===== src/rtl/ifu_pc_gen.sv =====
// ifu_pc_gen: program-counter generation stage in front of instruction fetch.
// Advances the PC sequentially, applies trap and branch redirects (trap wins),
// and keeps the bus address stable while a fetch is outstanding. A redirect
// that arrives during a busy fetch is parked and applied when the access ends.
// The instruction returned in the meantime is flagged for kill.
module ifu_pc_gen #(
    parameter int                  ADDR_LEN  = 32,
    parameter logic [ADDR_LEN-1:0] RESET_VEC = '0,
    parameter int                  PC_INC    = 4
) (
    input  logic                clk,
    input  logic                rst_,
    input  logic                wait_,
    input  logic                stall_i,
    input  logic                redirect_en_i,
    input  logic [ADDR_LEN-1:0] redirect_pc_i,
    input  logic                trap_en_i,
    input  logic [ADDR_LEN-1:0] trap_pc_i,
    output logic [ADDR_LEN-1:0] pc_o,
    output logic                fetch_req_o,
    output logic                inst_kill_o
);

    typedef enum logic [1:0] {
        BOOT = 2'd0,
        RUN  = 2'd1,
        HOLD = 2'd2
    } state_t;

    localparam logic [ADDR_LEN-1:0] INC        = ADDR_LEN'(PC_INC);
    localparam logic [ADDR_LEN-1:0] ALIGN_MASK = ~ADDR_LEN'(3);

    state_t              state;
    logic [ADDR_LEN-1:0] pend_pc;
    logic                pend_vld;
    logic                pend_trap;

    logic [ADDR_LEN-1:0] trap_tgt;
    logic [ADDR_LEN-1:0] redir_tgt;
    logic [ADDR_LEN-1:0] live_tgt;
    logic                live_req;
    logic                advance;

    // Word-align redirect targets and pick the highest-priority live request.
    always_comb begin
        trap_tgt  = trap_pc_i & ALIGN_MASK;
        redir_tgt = redirect_pc_i & ALIGN_MASK;
        live_req  = trap_en_i | redirect_en_i;
        live_tgt  = trap_en_i ? trap_tgt : redir_tgt;
        advance   = fetch_req_o & wait_ & ~stall_i;
    end

    // PC, fetch-valid and pending-redirect state; redirects win over stall.
    // NOTE: every register here uses <= so all of them see the pre-edge values
    // of each other; a blocking = would let later lines read updated state.
    always_ff @(posedge clk or negedge rst_) begin
        if (!rst_) begin
            state       <= BOOT;
            pc_o        <= RESET_VEC;
            fetch_req_o <= 1'b0;
            // NOTE: pend_pc is reset as well even though pend_vld guards it, so a
            // reset in HOLD can never leak a stale target into the next run.
            pend_pc     <= '0;
            pend_vld    <= 1'b0;
            pend_trap   <= 1'b0;
        end else begin
            case (state)
                BOOT: begin
                    state       <= RUN;
                    fetch_req_o <= 1'b1;
                end

                RUN: begin
                    if (live_req) begin
                        if (wait_) begin
                            pc_o <= live_tgt;
                        end else begin
                            // Bus address must stay put; park the target.
                            pend_pc   <= live_tgt;
                            pend_vld  <= 1'b1;
                            pend_trap <= trap_en_i;
                            state     <= HOLD;
                        end
                    end else if (advance) begin
                        pc_o <= pc_o + INC;
                    end
                end

                HOLD: begin
                    if (wait_) begin
                        if (trap_en_i) begin
                            pc_o <= trap_tgt;
                        end else if (redirect_en_i && !pend_trap) begin
                            pc_o <= redir_tgt;
                        end else begin
                            pc_o <= pend_pc;
                        end
                        pend_vld  <= 1'b0;
                        pend_trap <= 1'b0;
                        state     <= RUN;
                    end else if (trap_en_i) begin
                        pend_pc   <= trap_tgt;
                        pend_trap <= 1'b1;
                    end else if (redirect_en_i && !pend_trap) begin
                        // A parked trap outranks any later branch.
                        pend_pc <= redir_tgt;
                    end
                end

                default: begin
                    state <= BOOT;
                end
            endcase
        end
    end

    // Kill the returning instruction while a redirect is parked (pend_vld is
    // set exactly while in HOLD) or whenever a live redirect arrives after BOOT.
    always_comb begin
        inst_kill_o = pend_vld | ((state != BOOT) & live_req);
    end

endmodule


===== config.mk =====
export PLATFORM = asap7
export DESIGN_NAME = ifu_pc_gen
export DESIGN_NICKNAME = d
export VERILOG_FILES = /design/src/rtl/ifu_pc_gen.sv
export SDC_FILE = /design/constraint.sdc
export NUM_CORES = 1
export LEC_CHECK = 0
export BUFFER_PORTS_ARGS = -buffer_cell BUFx2_ASAP7_75t_R
export CELL_PAD_IN_SITES_DETAIL_PLACEMENT = 0
export CELL_PAD_IN_SITES_GLOBAL_PLACEMENT = 1
export CORE_ASPECT_RATIO = 1.2
export CORE_MARGIN = 1.2
export CORE_UTILIZATION = 45
export CORNER = BC
export DETAILED_ROUTE_END_ITERATION = 8
export PLACE_DENSITY = 0.8
export SKIP_CTS_REPAIR_TIMING = 1
export SYNTH_ARGS = -nofsm -noshare
export SYNTH_HDL_FRONTEND = slang
export SYNTH_SLANG_ARGS = --single-unit

===== constraint.sdc =====
# times in ps, capacitances in fF
create_clock -name clk -period 300 [get_ports clk]
set_input_delay 30 -clock clk [delete_from_list [all_inputs] [get_ports clk]]
set_output_delay 30 -clock clk [all_outputs]
set_load 1 [all_outputs]

Yosys cells after proc, flatten, opt, wreduce, memory -nomap -nowiden:

Cells that the tools add are included.

* bits of input ports: 70
* output and inout port bits: 34
* bits in registers: 69

* $add $sub $neg: 1
* multiplexer cells: 25
* bitwise logic cells: 6
* equal/unequal tests: 9
* reduce and logical (&&, ||, !) cells: 10

Operator list (number)
* two-way mux 32 bit: 10
* one-hot mux 32 bit (2 select lines): 2
* adder 32 x 3 -> 32 bit (second input constant): 1
* AND reduction 4 bit: 4
* != test 3 bit (second input constant): 3
* != test 2 bit (second input constant): 4
* two-way mux 1 bit: 7
* two-way mux 2 bit: 3
* one-hot mux 2 bit (3 select lines): 1
* one-hot mux 1 bit (2 select lines): 2
* nonzero test 2 bit: 2
* AND 1 bit: 3
* AND reduction 3 bit: 1
* equality test 2 x 1 -> 1 bit (second input constant): 1
* equality test 2 bit (second input constant): 1
* logical NOT 2 bit: 1
* bitwise OR 1 bit: 2
* logical AND 1 bit: 1
* logical NOT 1 bit: 1
* NOT 1 bit: 1

Longest topological paths before layout:

Gate-level depths: netlist (run 1).

* word-level depth: 6
* mapped depth: 9
* gate-level depth less buffers: 6

Worst setup path before layout (run 1):

Ideal clock, no wire load.

* path type: reg2reg
* start: register pc_o[5]
* end: register pc_o[22]
* stages on the path, launching flop included: 9
* slack: 67.1 ps
* data required time: 284.3 ps
* setup time: 15.7 ps
* buffers on the path: 2
* data arrival time: 217.2 ps
* cell sequence: DFFASRHQNx1 OR5x1 BUFx6f OR3x1 BUFx6f OR3x1 XNOR2x1 AO32x1 AOI22x1

* cells in the longest elaborated chain, start to end: 4

RTL lines
* start: declaration: RTL line 19 `output logic [ADDR_LEN-1:0] pc_o,`
* start signal: assignment: RTL line 76 `pc_o <= live_tgt;`
* start signal: assignment: RTL line 85 `pc_o <= pc_o + INC;`
* start signal: assignment: RTL line 92 `pc_o <= trap_tgt;`
* adder 32 x 3 -> 32 bit: RTL line 85
* two-way mux 32 bit: RTL line 84 `end else if (advance) begin`
* two-way mux 32 bit: RTL line 74 `if (live_req) begin`
* one-hot mux 32 bit (2 select lines): RTL line 67 `case (state)`

No other way between the ends. The select of a mux whose other input is x is not followed.
A chain may end at the register's enable or synchronous reset.

Worst setup path after layout (run 1):

* start: register pc_o[5]
* end: register pc_o[25]

Same word-level chain as after synthesis.

==> results of run 1 <==
## registers in the layout, indices dropped and copies added (netlist names)
name / cells
pend_trap: 1
state: 2
pend_vld: 1
pc_o: 32
pend_pc: 32
fetch_req_o: 1
## per-layer routing
layer	share of wire, %	vias up	global-route usage, %	wire length [um]
M7	0	-	0	0
M6	0	0	0	0
M4	12	76	2.72	270
M2	34	3910	24.1	759
M3	50	587	23.5	1130
M1	-	2548	-	-
M5	3.6	0	3.24	80
## power groups by stage
stage | Sequential [W] | Clock [W] | Combinational [W]
after CTS | 0.000742 | 0.000275 | 0.000886
final | 0.000743 | 0.000274 | 0.000888
after global placement | 0.000746 | 0 | 0.000873
after global routing | 0.000754 | 0.000288 | 0.000929
after detailed placement | 0.000751 | 0 | 0.000884
after floorplan | 0.000703 | 0 | 0.000716
## cell families (layout without fill, tap and decap cells)
family | after synthesis | count (layout) | share of synthesized area [%]
AND/OR/NAND/NOR | 247 | 247 | 27.6
AO/OA/AOI/OAI | 234 | 234 | 31.3
buffers and inverters | 104 | 187 | 7.77
flip-flops | 69 | 69 | 32.7
XOR/XNOR | 3 | 3 | 0.619
other | 1 | 69 | 0.0546
## synthesized netlist by cell type
| cell | number | area (um2) |
|---|---|---|
| OR5x1 | 3 | 0.350 |
| OR3x1 | 36 | 3.15 |
| OR4x2 | 2 | 0.233 |
| AOI21x1 | 31 | 3.62 |
| OR2x2 | 6 | 0.525 |
| AND2x2 | 46 | 4.02 |
| AO21x1 | 91 | 7.96 |
| INVx2 | 1 | 0.0583 |
| AOI221x1 | 3 | 0.612 |
| OAI21x1 | 14 | 1.63 |
| BUFx6f | 2 | 0.292 |
| NAND2x1 | 58 | 5.07 |
| AOI211x1 | 6 | 1.05 |
| OA22x2 | 4 | 0.583 |
| OA21x2 | 39 | 3.98 |
| DFFASRHQNx1 | 69 | 26.2 |
| AND4x1 | 8 | 0.816 |
| XNOR2x1 | 1 | 0.175 |
| AO32x1 | 17 | 1.98 |
| NOR2x1 | 32 | 2.80 |
| AND3x1 | 39 | 3.41 |
| AOI22x1 | 3 | 0.437 |
| BUFx2 | 50 | 3.65 |
| TIEHIx1 | 1 | 0.0437 |
| OR4x1 | 17 | 1.74 |
| OAI22x1 | 1 | 0.146 |
| OA211x2 | 21 | 2.45 |
| AO221x1 | 4 | 0.583 |
| XNOR2x2 | 2 | 0.321 |
| INVx1 | 51 | 2.23 |
## metrics by stage
stage          util, %  cell area [um2]  worst slack [ps]
5_1_grt           53.8             93.2              38.6
6_report          53.8             93.2              41.2
2_1_floorplan        -             83.0              67.1
3_3_place_gp      52.8             91.3              47.3
4_1_cts           53.8             93.2              45.4
3_5_place_dp      52.8             91.3              46.4
## cell type report
cell class                 count  area [um2]  area share (%)
clock buffer                  14        1.71            1.83
clock inverter                 2       0.160           0.172
multi-input combinational    484        47.6            51.1
tap                          106        3.09            3.32
sequential                    69        26.2            28.1
inverter                      52        2.29            2.46
timing repair buffer         119        9.14            9.81
tie                           69        3.02            3.24
## final timing paths
check / from / end / cells past startpoint
max in group asynchronous: rst_ / pend_pc[23]$_DFFE_PN0P_ / 2
min in group asynchronous: rst_ / pend_pc[11]$_DFFE_PN0P_ / 2
worst max register to register: pc_o[5]$_DFFE_PN0P_ / pc_o[25]$_DFFE_PN0P_ / 7
worst min register to register: pend_pc[0]$_DFFE_PN0P_ / pend_pc[0]$_DFFE_PN0P_ / 1
worst min-delay path: wait_ / pend_vld$_DFFE_PN0P_ / 3
worst max-delay path: pc_o[5]$_DFFE_PN0P_ / pc_o[25]$_DFFE_PN0P_ / 7
## critical path, delay by kind of cell, from the launching register on
kind / cells / cell delay, ps
AO/OA/AOI/OAI: 2 / 47
flip-flops: 1 / 58
AND/OR/NAND/NOR: 4 / 122
buffers and inverters: 1 / 24
==> results.md, run 1 <==
* Status: completed
* Power per standard cell area at 20,400 mW/mm2
* Worst-path clk slew at 19 ps
* Drt total wl at 2.24 mm
* Worst Path Arrival at 301 ps
* Total core area at 173 um2
* Overall via count from detail_route at 7,121
* GP Congestion at 0.561
* Power, Total at 0.00191 W
* HP Class: in -> reg
* Slew at the pin with the worst max-slew slack at 168 ps
* Commonest cells after routing, fill and taps aside: BUFx2 (101), AO21x1 (91), DFFASRHQNx1 (69), TIEHIx1 (69), NAND2x1 (58)
* Reg power frac at 39.0%
* Routed len/inst at 2.45 um
* Area delta synth->final at 16.4%
* Io pins at 104
* Kind of end point of the critical path: flip-flop
* Setup TNS at 0 ps
* Post-Syn Area at 80.1 um2
* Fin crit period at 259 ps
* Syn Area/Cell at 0.122 um2
* Internal power at 0.00115 W
* Highest clock rate at 3860 MHz
* Gate power share at 46.6%
* Final Hold Viols at 0
* Synth Instances at 658
* Max-cap violations at 0
* Initial DRC count at 238
* Seq cells post-synth at 69
* Fin Clk Skew at 4.12 ps
* Die extent in y at 17.0 um
* Sw frac at 39.8%
* Row count at 53
* Worst slew margin at 47.5%
* Max stage delay on crit path at 58 ps
* Unrepaired setup endpoints after global routing: no
* R2R setup slack at 41 ps
* Vias per cell at 7.78
* Pin count of the biggest net entering global routing at 70
* Most common cell after layout, fill and taps aside: BUFx2
* Register area share after synthesis at 32.7%
* Clock Latency Late Sink at 48 ps
* CP startpoint kind: flip-flop
* Port Buffers at 99
* Finished Layout Cells at 915
* Vias in the first global route at 6,799
* Post-route ant nets at 0
* Fillers at 1,009
* Data required, critical path at 343 ps
* Slew Viols, Final at 0
* Share of layout cells above drive strength 1 at 31.6%
* Die span in x at 14.6 um
* CP Cell Sequence: OR5x1, BUFx3, OR3x1, OR2x2, OA22x2, OR3x1, OA211x2
* Iteration count of the initial detailed-routing pass at 4
* Synth Warn # at 1
* Max clock buf depth at 2
* Global-route wire length before repair at 3.46 mm
* Diode count at 0
* Inst Count DP at 899
* Die area at 248 um2
* Leak at 48.9 nW
* Net load switching power at 0.000759 W
* Hold_ws at 12.0 ps
* Congestion Overflow GR at 0
* Clock power frac at 14.4%
* Fin crit share at 86.3%
* Endpoints failing setup at 0
* Critical path class: reg -> reg
* Final nets at 874
* Starting density of the core at 46.3%
* Peak VDD IR at 4.71 mV
* Number of CTS-inserted buffers at 9
* Crit Path Max Fanout at 7
* DRC violations left at 0
* Clk root buf: BUFx4
* Clk sinks at 69
* Post-DP HPWL at 1.57 mm
* Overall Global Routing Usage at 11.1%
* H-tree levels at 3
* Cell mode on critical path: OR3x1
* CTS tree: done
* CP max-delay cell: DFFASRHQNx1
* Unique masters post-synth at 30
Power figures use the tool's default switching activity.
==> run 2, diff against run 1 <==
Settings changed: CORE_UTILIZATION 45 to 35, PLACE_DENSITY 0.8 to 0.64.
==> run 2 against run 1 <==
Register-to-register slack better by 3 ps. Combinational power increased by 0.9%. Critical path depth unchanged. Clock power about the same. Final area is 0.38% higher. Sequential power shrank 0.9%. Cell count up 1.3%. Non-clock buffer count is the same. Count of clock-buffer cells in the layout did not move. Critical endpoint unchanged. Wire length up 5.7%. Largest power group unchanged. Critical path type unchanged. Global-route usage shrank 1.8 points.
==> results.md, run 2 (synthesized netlist as in run 1, its figures left out) <==
* Status: completed (unchanged)
* Leak at 48.8 nW (was 48.9 nW)
* Clock power frac at 14.4% (about the same)
* Worst R2R Start: pc_o[5]$_DFFE_PN0P_ (unchanged)
* Highest clock rate at 3910 MHz (was 3860 MHz)
* M3 Use GR at 19.0% (was 23.5%)
* Commonest cells after routing, fill and taps aside: BUFx2 (100), AO21x1 (91), DFFASRHQNx1 (69), TIEHIx1 (69), NAND2x1 (58) (was BUFx2 (101), AO21x1 (91), DFFASRHQNx1 (69), TIEHIx1 (69), NAND2x1 (58))
* Crit Path Max Fanout at 9 (was 7)
* Data required, critical path at 342 ps (was 343 ps)
* Unrepaired setup endpoints after global routing: no (unchanged)
* Gate power share at 47.0% (was 46.6%)
* Drt total wl at 2.37 mm (was 2.24 mm)
* Power per standard cell area at 20,400 mW/mm2 (about the same)
* Post-route cell area at 93.6 um2 (was 93.2 um2)
* Fillers at 1,212 (was 1,009)
* R2R cell count at 7 (unchanged)
* Peak VDD IR at 3.65 mV (was 4.71 mV)
* Crit path from: pc_o[5]$_DFFE_PN0P_ (unchanged)
* Hold_ws at 0.681 ps (was 12.0 ps)
* Share of layout cells above drive strength 1 at 31.5% (was 31.6%)
* Setup TNS at 0 ps (unchanged)
* CTS tree: done (unchanged)
* Final Hold Viols at 0 (unchanged)
* Area delta synth->final at 16.8% (was 16.4%)
* Routed len/inst at 2.56 um (was 2.45 um)
* Worst R2R End: pc_o[25]$_DFFE_PN0P_ (unchanged)
* Overall via count from detail_route at 7,026 (was 7,121)
* Clk sinks at 69 (unchanged)
* Critical path class: reg -> reg (unchanged)
* Slew Viols, Final at 0 (unchanged)
* HP Class: in -> async (was in -> reg)
* Busiest grt layer: M2 (unchanged)
* Io pins at 104 (unchanged)
* Global-route wire length before repair at 3.59 mm (was 3.46 mm)
* Fin crit share at 85.4% (was 86.3%)
* Starting density of the core at 36.0% (was 46.3%)
* Fin Clk Skew at 3.78 ps (was 4.12 ps)
* Internal power at 0.00116 W (was 0.00115 W)
* Post-route ant nets at 0 (unchanged)
* M2 global-route usage at 21.2% (was 24.1%)
* Vias in the first global route at 6,647 (was 6,799)
* Row count at 60 (was 53)
* Endpoints failing setup at 0 (unchanged)
* Post-DP HPWL at 1.68 mm (was 1.57 mm)
* Pin count of the biggest net entering global routing at 45 (was 70)
* Worst Path Arrival at 298 ps (was 301 ps)
* Reg power frac at 38.6% (was 39.0%)
* Final nets at 874 (unchanged)
* GP Congestion at 0.569 (was 0.561)
* Congestion Overflow GR at 0 (unchanged)
* Max clock buf depth at 2 (unchanged)
* R2R setup slack at 44 ps (was 41 ps)
* Fin crit period at 256 ps (was 259 ps)
* Post-layout util at 42.1% (was 53.8%)
* DRC violations left at 0 (unchanged)
* Port Buffers at 99 (unchanged)
* Worst slew margin at 54.8% (was 47.5%)
* Vias per cell at 7.58 (was 7.78)
* Die area at 307 um2 (was 248 um2)
* Sw frac at 39.4% (was 39.8%)
* Overall Global Routing Usage at 9.25% (was 11.1%)
* Worst-path clk slew at 17 ps (was 19 ps)
* Iteration count of the initial detailed-routing pass at 4 (unchanged)
* Total core area at 222 um2 (was 173 um2)
* Clk root buf: BUFx4 (unchanged)
* Grt M4 use at 2.46% (was 2.72%)
* Die extent in y at 19.0 um (was 17.0 um)
* Clock Latency Late Sink at 48 ps (about the same)
* Placed cell area at 91.8 um2 (was 91.3 um2)
* Most common cell after layout, fill and taps aside: BUFx2 (unchanged)
* Diode count at 0 (unchanged)
* Top flop regs: pc_o: 32 flops, pend_pc: 32 flops, state: 2 flops (unchanged)
* Power, Total at 0.00191 W (about the same)
* H-tree levels at 3 (unchanged)
* Max-cap violations at 0 (unchanged)
* Kind of end point of the critical path: flip-flop (unchanged)
* CP startpoint kind: flip-flop (unchanged)
* Net load switching power at 0.000752 W (was 0.000759 W)
* Die span in x at 16.2 um (was 14.6 um)
* Slew at the pin with the worst max-slew slack at 145 ps (was 168 ps)
* Worst setup path endpoint: pc_o[25]$_DFFE_PN0P_ (unchanged)
* Number of CTS-inserted buffers at 9 (unchanged)
* Initial DRC count at 130 (was 238)
==> run 2: power by group through the flow <==
| stage | Clock (W) | Combinational (W) | Sequential, W |
|---|---|---|---|
| after floorplan | 0 | 0.000716 | 0.000703 |
| after CTS | 0.000277 | 0.000900 | 0.000736 |
| after global routing | 0.000287 | 0.000945 | 0.000748 |
| after global placement | 0 | 0.000890 | 0.000742 |
| final | 0.000275 | 0.000896 | 0.000736 |
| after detailed placement | 0 | 0.000898 | 0.000746 |
==> run 2: area by class of cell <==
class	count	area [um2]	area share, %
clock buffers	14	1.81	1.93
flip-flops and latches	69	26.2	28.0
inverters	52	2.29	2.45
well taps	120	3.50	3.74
multi-input cells	484	47.6	50.9
tie cells	69	3.02	3.23
repair buffers	119	9.14	9.77
==> run 2: critical path, cell delays in order (launching register included) <==
cell         delay (ps)
DFFASRHQNx1          58
OR5x1                43
BUFx3                23
OR3x1                31
OR2x2                25
OA22x2               21
OR3x1                19
OA211x2              27
==> run 2: metal layers <==
metal	up-vias	routed length, um
M3	440	1160
M1	2546	-
M2	3966	908
M7	-	0
M6	0	0
M4	74	226
M5	0	73
==> run 2: worst min path at each step <==
stage,end,startpoint,slack [ps]
floorplan,fetch_req_o$_DFFE_PN0P_,rst_,13
global placement,pend_pc[1]$_DFFE_PN0P_,pend_pc[1]$_DFFE_PN0P_,37
detailed placement,pend_pc[0]$_DFFE_PN0P_,pend_pc[0]$_DFFE_PN0P_,37
CTS,pc_o[1]$_DFFE_PN0P_,rst_,4
global route,pc_o[1]$_DFFE_PN0P_,rst_,3
finish,pc_o[1]$_DFFE_PN0P_,rst_,0.7
==> run 2: through the flow <==
step	cells	worst slack [ps]
floorplan	726	67.1
global placement	913	49.1
detailed placement	913	48.2
CTS	927	44.3
global route	927	37.7
finish	927	43.9
==> run 3, diff against run 2 <==
Settings changed: ABC_AREA set to 1, GPL_ROUTABILITY_DRIVEN set to 0.
==> run 3 against run 2 <==
Sequential share of layout area shrank 3.1 points. Final area grew 13%. Combinational power grew 67%. Non-clock buffer count grew 4. Register-to-register slack gained 3 ps. Synthesized cell count grew 14%. Critical endpoint is now pc_o[20]$_DFFE_PN0P_. Die area grew 11%.
==> results.md, run 3 <==
* Status: completed (unchanged)
* CP startpoint kind: flip-flop (unchanged)
* Critical path class: reg -> reg (unchanged)
* Number of CTS-inserted buffers at 9 (unchanged)
* Fin crit share at 84.3% (was 85.4%)
* Top-count cell post-synth: NAND2x1 (was AO21x1)
* Clk sinks at 69 (unchanged)
* Worst Path Arrival at 287 ps (was 298 ps)
* Post-layout util at 41.8% (was 42.1%)
* Worst R2R Start: state[0]$_DFFE_PN0P_ (was pc_o[5]$_DFFE_PN0P_)
* Pin count of the biggest net entering global routing at 61 (was 45)
* Unique masters post-synth at 23 (was 30)
* Fin Clk Skew at 4.14 ps (was 3.78 ps)
* Clk root buf: BUFx4 (unchanged)
* Top flop regs: pc_o: 32 flops, pend_pc: 32 flops, state: 2 flops (unchanged)
* Worst Slack Setup Final at 47.0 ps (was 43.9 ps)
* Area delta synth->final at 17.1% (was 16.8%)
* Commonest cells after routing, fill and taps aside: NAND2x1 (110), NOR2x1 (106), BUFx2 (101) (was BUFx2 (100), AO21x1 (91), DFFASRHQNx1 (69), TIEHIx1 (69), NAND2x1 (58))
* Endpoints failing setup at 0 (unchanged)
* Share of layout cells above drive strength 1 at 23.4% (was 31.5%)
* Routed len/inst at 2.13 um (was 2.56 um)
* Most frequent cells after synthesis: NAND2x1 (110), NOR2x1 (106), AOI21x1 (88) (was AO21x1 (91), DFFASRHQNx1 (69), NAND2x1 (58))
* Highest clock rate at 3950 MHz (was 3910 MHz)
* Top FF cell, synth: DFFASRHQNx1 (unchanged)
* Most common cell after layout, fill and taps aside: NAND2x1 (was BUFx2)
* Drt total wl at 2.23 mm (was 2.37 mm)
* H-tree levels at 3 (unchanged)
* Share of the synthesized area in the top cell type at 29.1% (was 32.7%)
* Global-route wire length before repair at 3.46 mm (was 3.59 mm)
* Power per standard cell area at 23,900 mW/mm2 (was 20,400 mW/mm2)
* Register area share after synthesis at 29.1% (was 32.7%)
* DP Worst Slack at 55.4 ps (was 48.2 ps)
* Vias per cell at 6.56 (was 7.58)
* Vias in the first global route at 6,585 (was 6,647)
* Final Hold Viols at 0 (unchanged)
* Post-Syn Area at 90.0 um2 (was 80.1 um2)
* Overall via count from detail_route at 6,868 (was 7,026)
* Overall Global Routing Usage at 8.06% (was 9.25%)
* Final nets at 984 (was 874)
* Synth top area cells: DFFASRHQNx1 (29%), AOI21x1 (11%), NAND2x1 (11%) (was DFFASRHQNx1 (33%), AO21x1 (9.9%), NAND2x1 (6.3%))
* Die span in x at 17.0 um (was 16.2 um)
* Slew Viols, Final at 0 (unchanged)
* Die area at 340 um2 (was 307 um2)
* Crit path from: state[0]$_DFFE_PN0P_ (was pc_o[5]$_DFFE_PN0P_)
* Leak at 52.7 nW (was 48.8 nW)
* Hold_ws at 1.22 ps (was 0.681 ps)
* DRC violations left at 0 (unchanged)
* Finished Layout Cells at 1,047 (was 927)
* Worst-path clk slew at 20 ps (was 17 ps)
* Ys async rst share at 100% (unchanged)
* Max-cap violations at 0 (unchanged)
* Synth Warn # at 1 (unchanged)
* Unrepaired setup endpoints after global routing: no (unchanged)
* Seq cells post-synth at 69 (unchanged)
* Peak VDD IR at 5.47 mV (was 3.65 mV)
* Io pins at 104 (unchanged)
* Worst slew margin at 65.2% (was 54.8%)
* Row count at 64 (was 60)
* Iteration count of the initial detailed-routing pass at 3 (was 4)
* Diode count at 0 (unchanged)
* Crit Path Max Fanout at 27 (was 9)
* Post-route ant nets at 0 (unchanged)
* Die extent in y at 20.0 um (was 19.0 um)
* Inst Count DP at 1,029 (was 913)
* Initial DRC count at 82 (was 130)
* Data required, critical path at 334 ps (was 342 ps)
* Leading area contributor after synthesis: DFFASRHQNx1 (unchanged)
* Syn Area/Cell at 0.120 um2 (was 0.122 um2)
* Kind of end point of the critical path: flip-flop (unchanged)
* Congestion Overflow GR at 0 (unchanged)
* Synth Instances at 753 (was 658)
* Clock Latency Late Sink at 49 ps (was 48 ps)
* Slew at the pin with the worst max-slew slack at 111 ps (was 145 ps)
* Port Buffers at 99 (unchanged)
* Fin crit period at 253 ps (was 256 ps)
* Max clock buf depth at 2 (unchanged)
* Total core area at 252 um2 (was 222 um2)
* Setup TNS at 0 ps (unchanged)
* Post-DP HPWL at 1.71 mm (was 1.68 mm)
* Starting density of the core at 35.7% (was 36.0%)
* CTS tree: done (unchanged)
* HP Class: in -> async (unchanged)
run 3: cell types whose count changed after synthesis, moves of 21 or more:
cell,before,now
INVx1,51,75
NOR2x1,32,106
OR3x1,36,0
AND3x1,39,8
AOI21x1,31,88
OAI21x1,14,77
NAND2x1,58,110
OA211x2,21,0
run 3: critical path: stages (launching register included):
cell,delay (ps)
DFFASRHQNx1,59
INVx1,15
NAND2x1,14
NAND2x1,14
AND2x2,20
NAND2x1,13
AND2x2,21
BUFx3,41
AOI21x1,15
AOI21x1,13
run 3: routing by layer:
metal  vias up  wire, um  part of all wire [%]  GRT usage [%]
M7           -         0                     0              0
M6           0         0                     0              0
M5           0        77                   3.5           2.19
M4          73       145                   6.5           2.14
M3         270      1070                    48           15.7
M2        3808       933                    42           19.3
M1        2717         -                     -              -
run 3: cell families (layout without fill, tap and decap cells):
logic type | after synthesis | in the layout | synth area share [%]
xor gates and xnor gates | 13 | 13 | 2.32
and+or+nand+nor | 266 | 266 | 26.9
DFF | 69 | 69 | 29.1
other | 1 | 69 | 0.0486
AOI/OAI and AO/OA | 286 | 286 | 34.4
buffers and inverters | 118 | 216 | 7.31
run 3: worst paths after layout:
path / cells past startpoint / end / slack [ps]
max: 9 / pc_o[20]$_DFFE_PN0P_ / 47
min: 2 / pc_o[18]$_DFFE_PN0P_ / 1
max reg2reg: 9 / pc_o[20]$_DFFE_PN0P_ / 47
min reg2reg: 1 / fetch_req_o$_DFFE_PN0P_ / 37
max in group asynchronous: 3 / state[0]$_DFFE_PN0P_ / 228
min in group clk: 5 / pc_o[2]$_DFFE_PN0P_ / 12
run 3: power breakdown:
group          switching, W  internal, W  total, W  leakage, nW
sequential         0.000171     0.000576  0.000747         8.13
clock              0.000140     0.000139  0.000280         1.54
combinational      0.000909     0.000586   0.00150         43.0
total               0.00122      0.00130   0.00252         52.7
run 3: area by class of cell:
| cell class | count | area [um2] |
|---|---|---|
| sequential | 69 | 26.2 |
| tie | 69 | 3.02 |
| fill | 1475 | 147 |
| clock inverter | 4 | 0.335 |
| clock buffer | 12 | 1.56 |
| inverter | 77 | 3.41 |
| timing repair buffer | 123 | 9.93 |
| multi-input combinational | 565 | 57.2 |
| tap | 128 | 3.73 |
run 3: metrics by stage:
stage | power (W) | area, um2
after detailed placement | 0.00226 | 103
after global routing | 0.00263 | 105
after CTS | 0.00254 | 105
after global placement | 0.00226 | 103
after floorplan | 0.00198 | 93.0
final | 0.00252 | 105
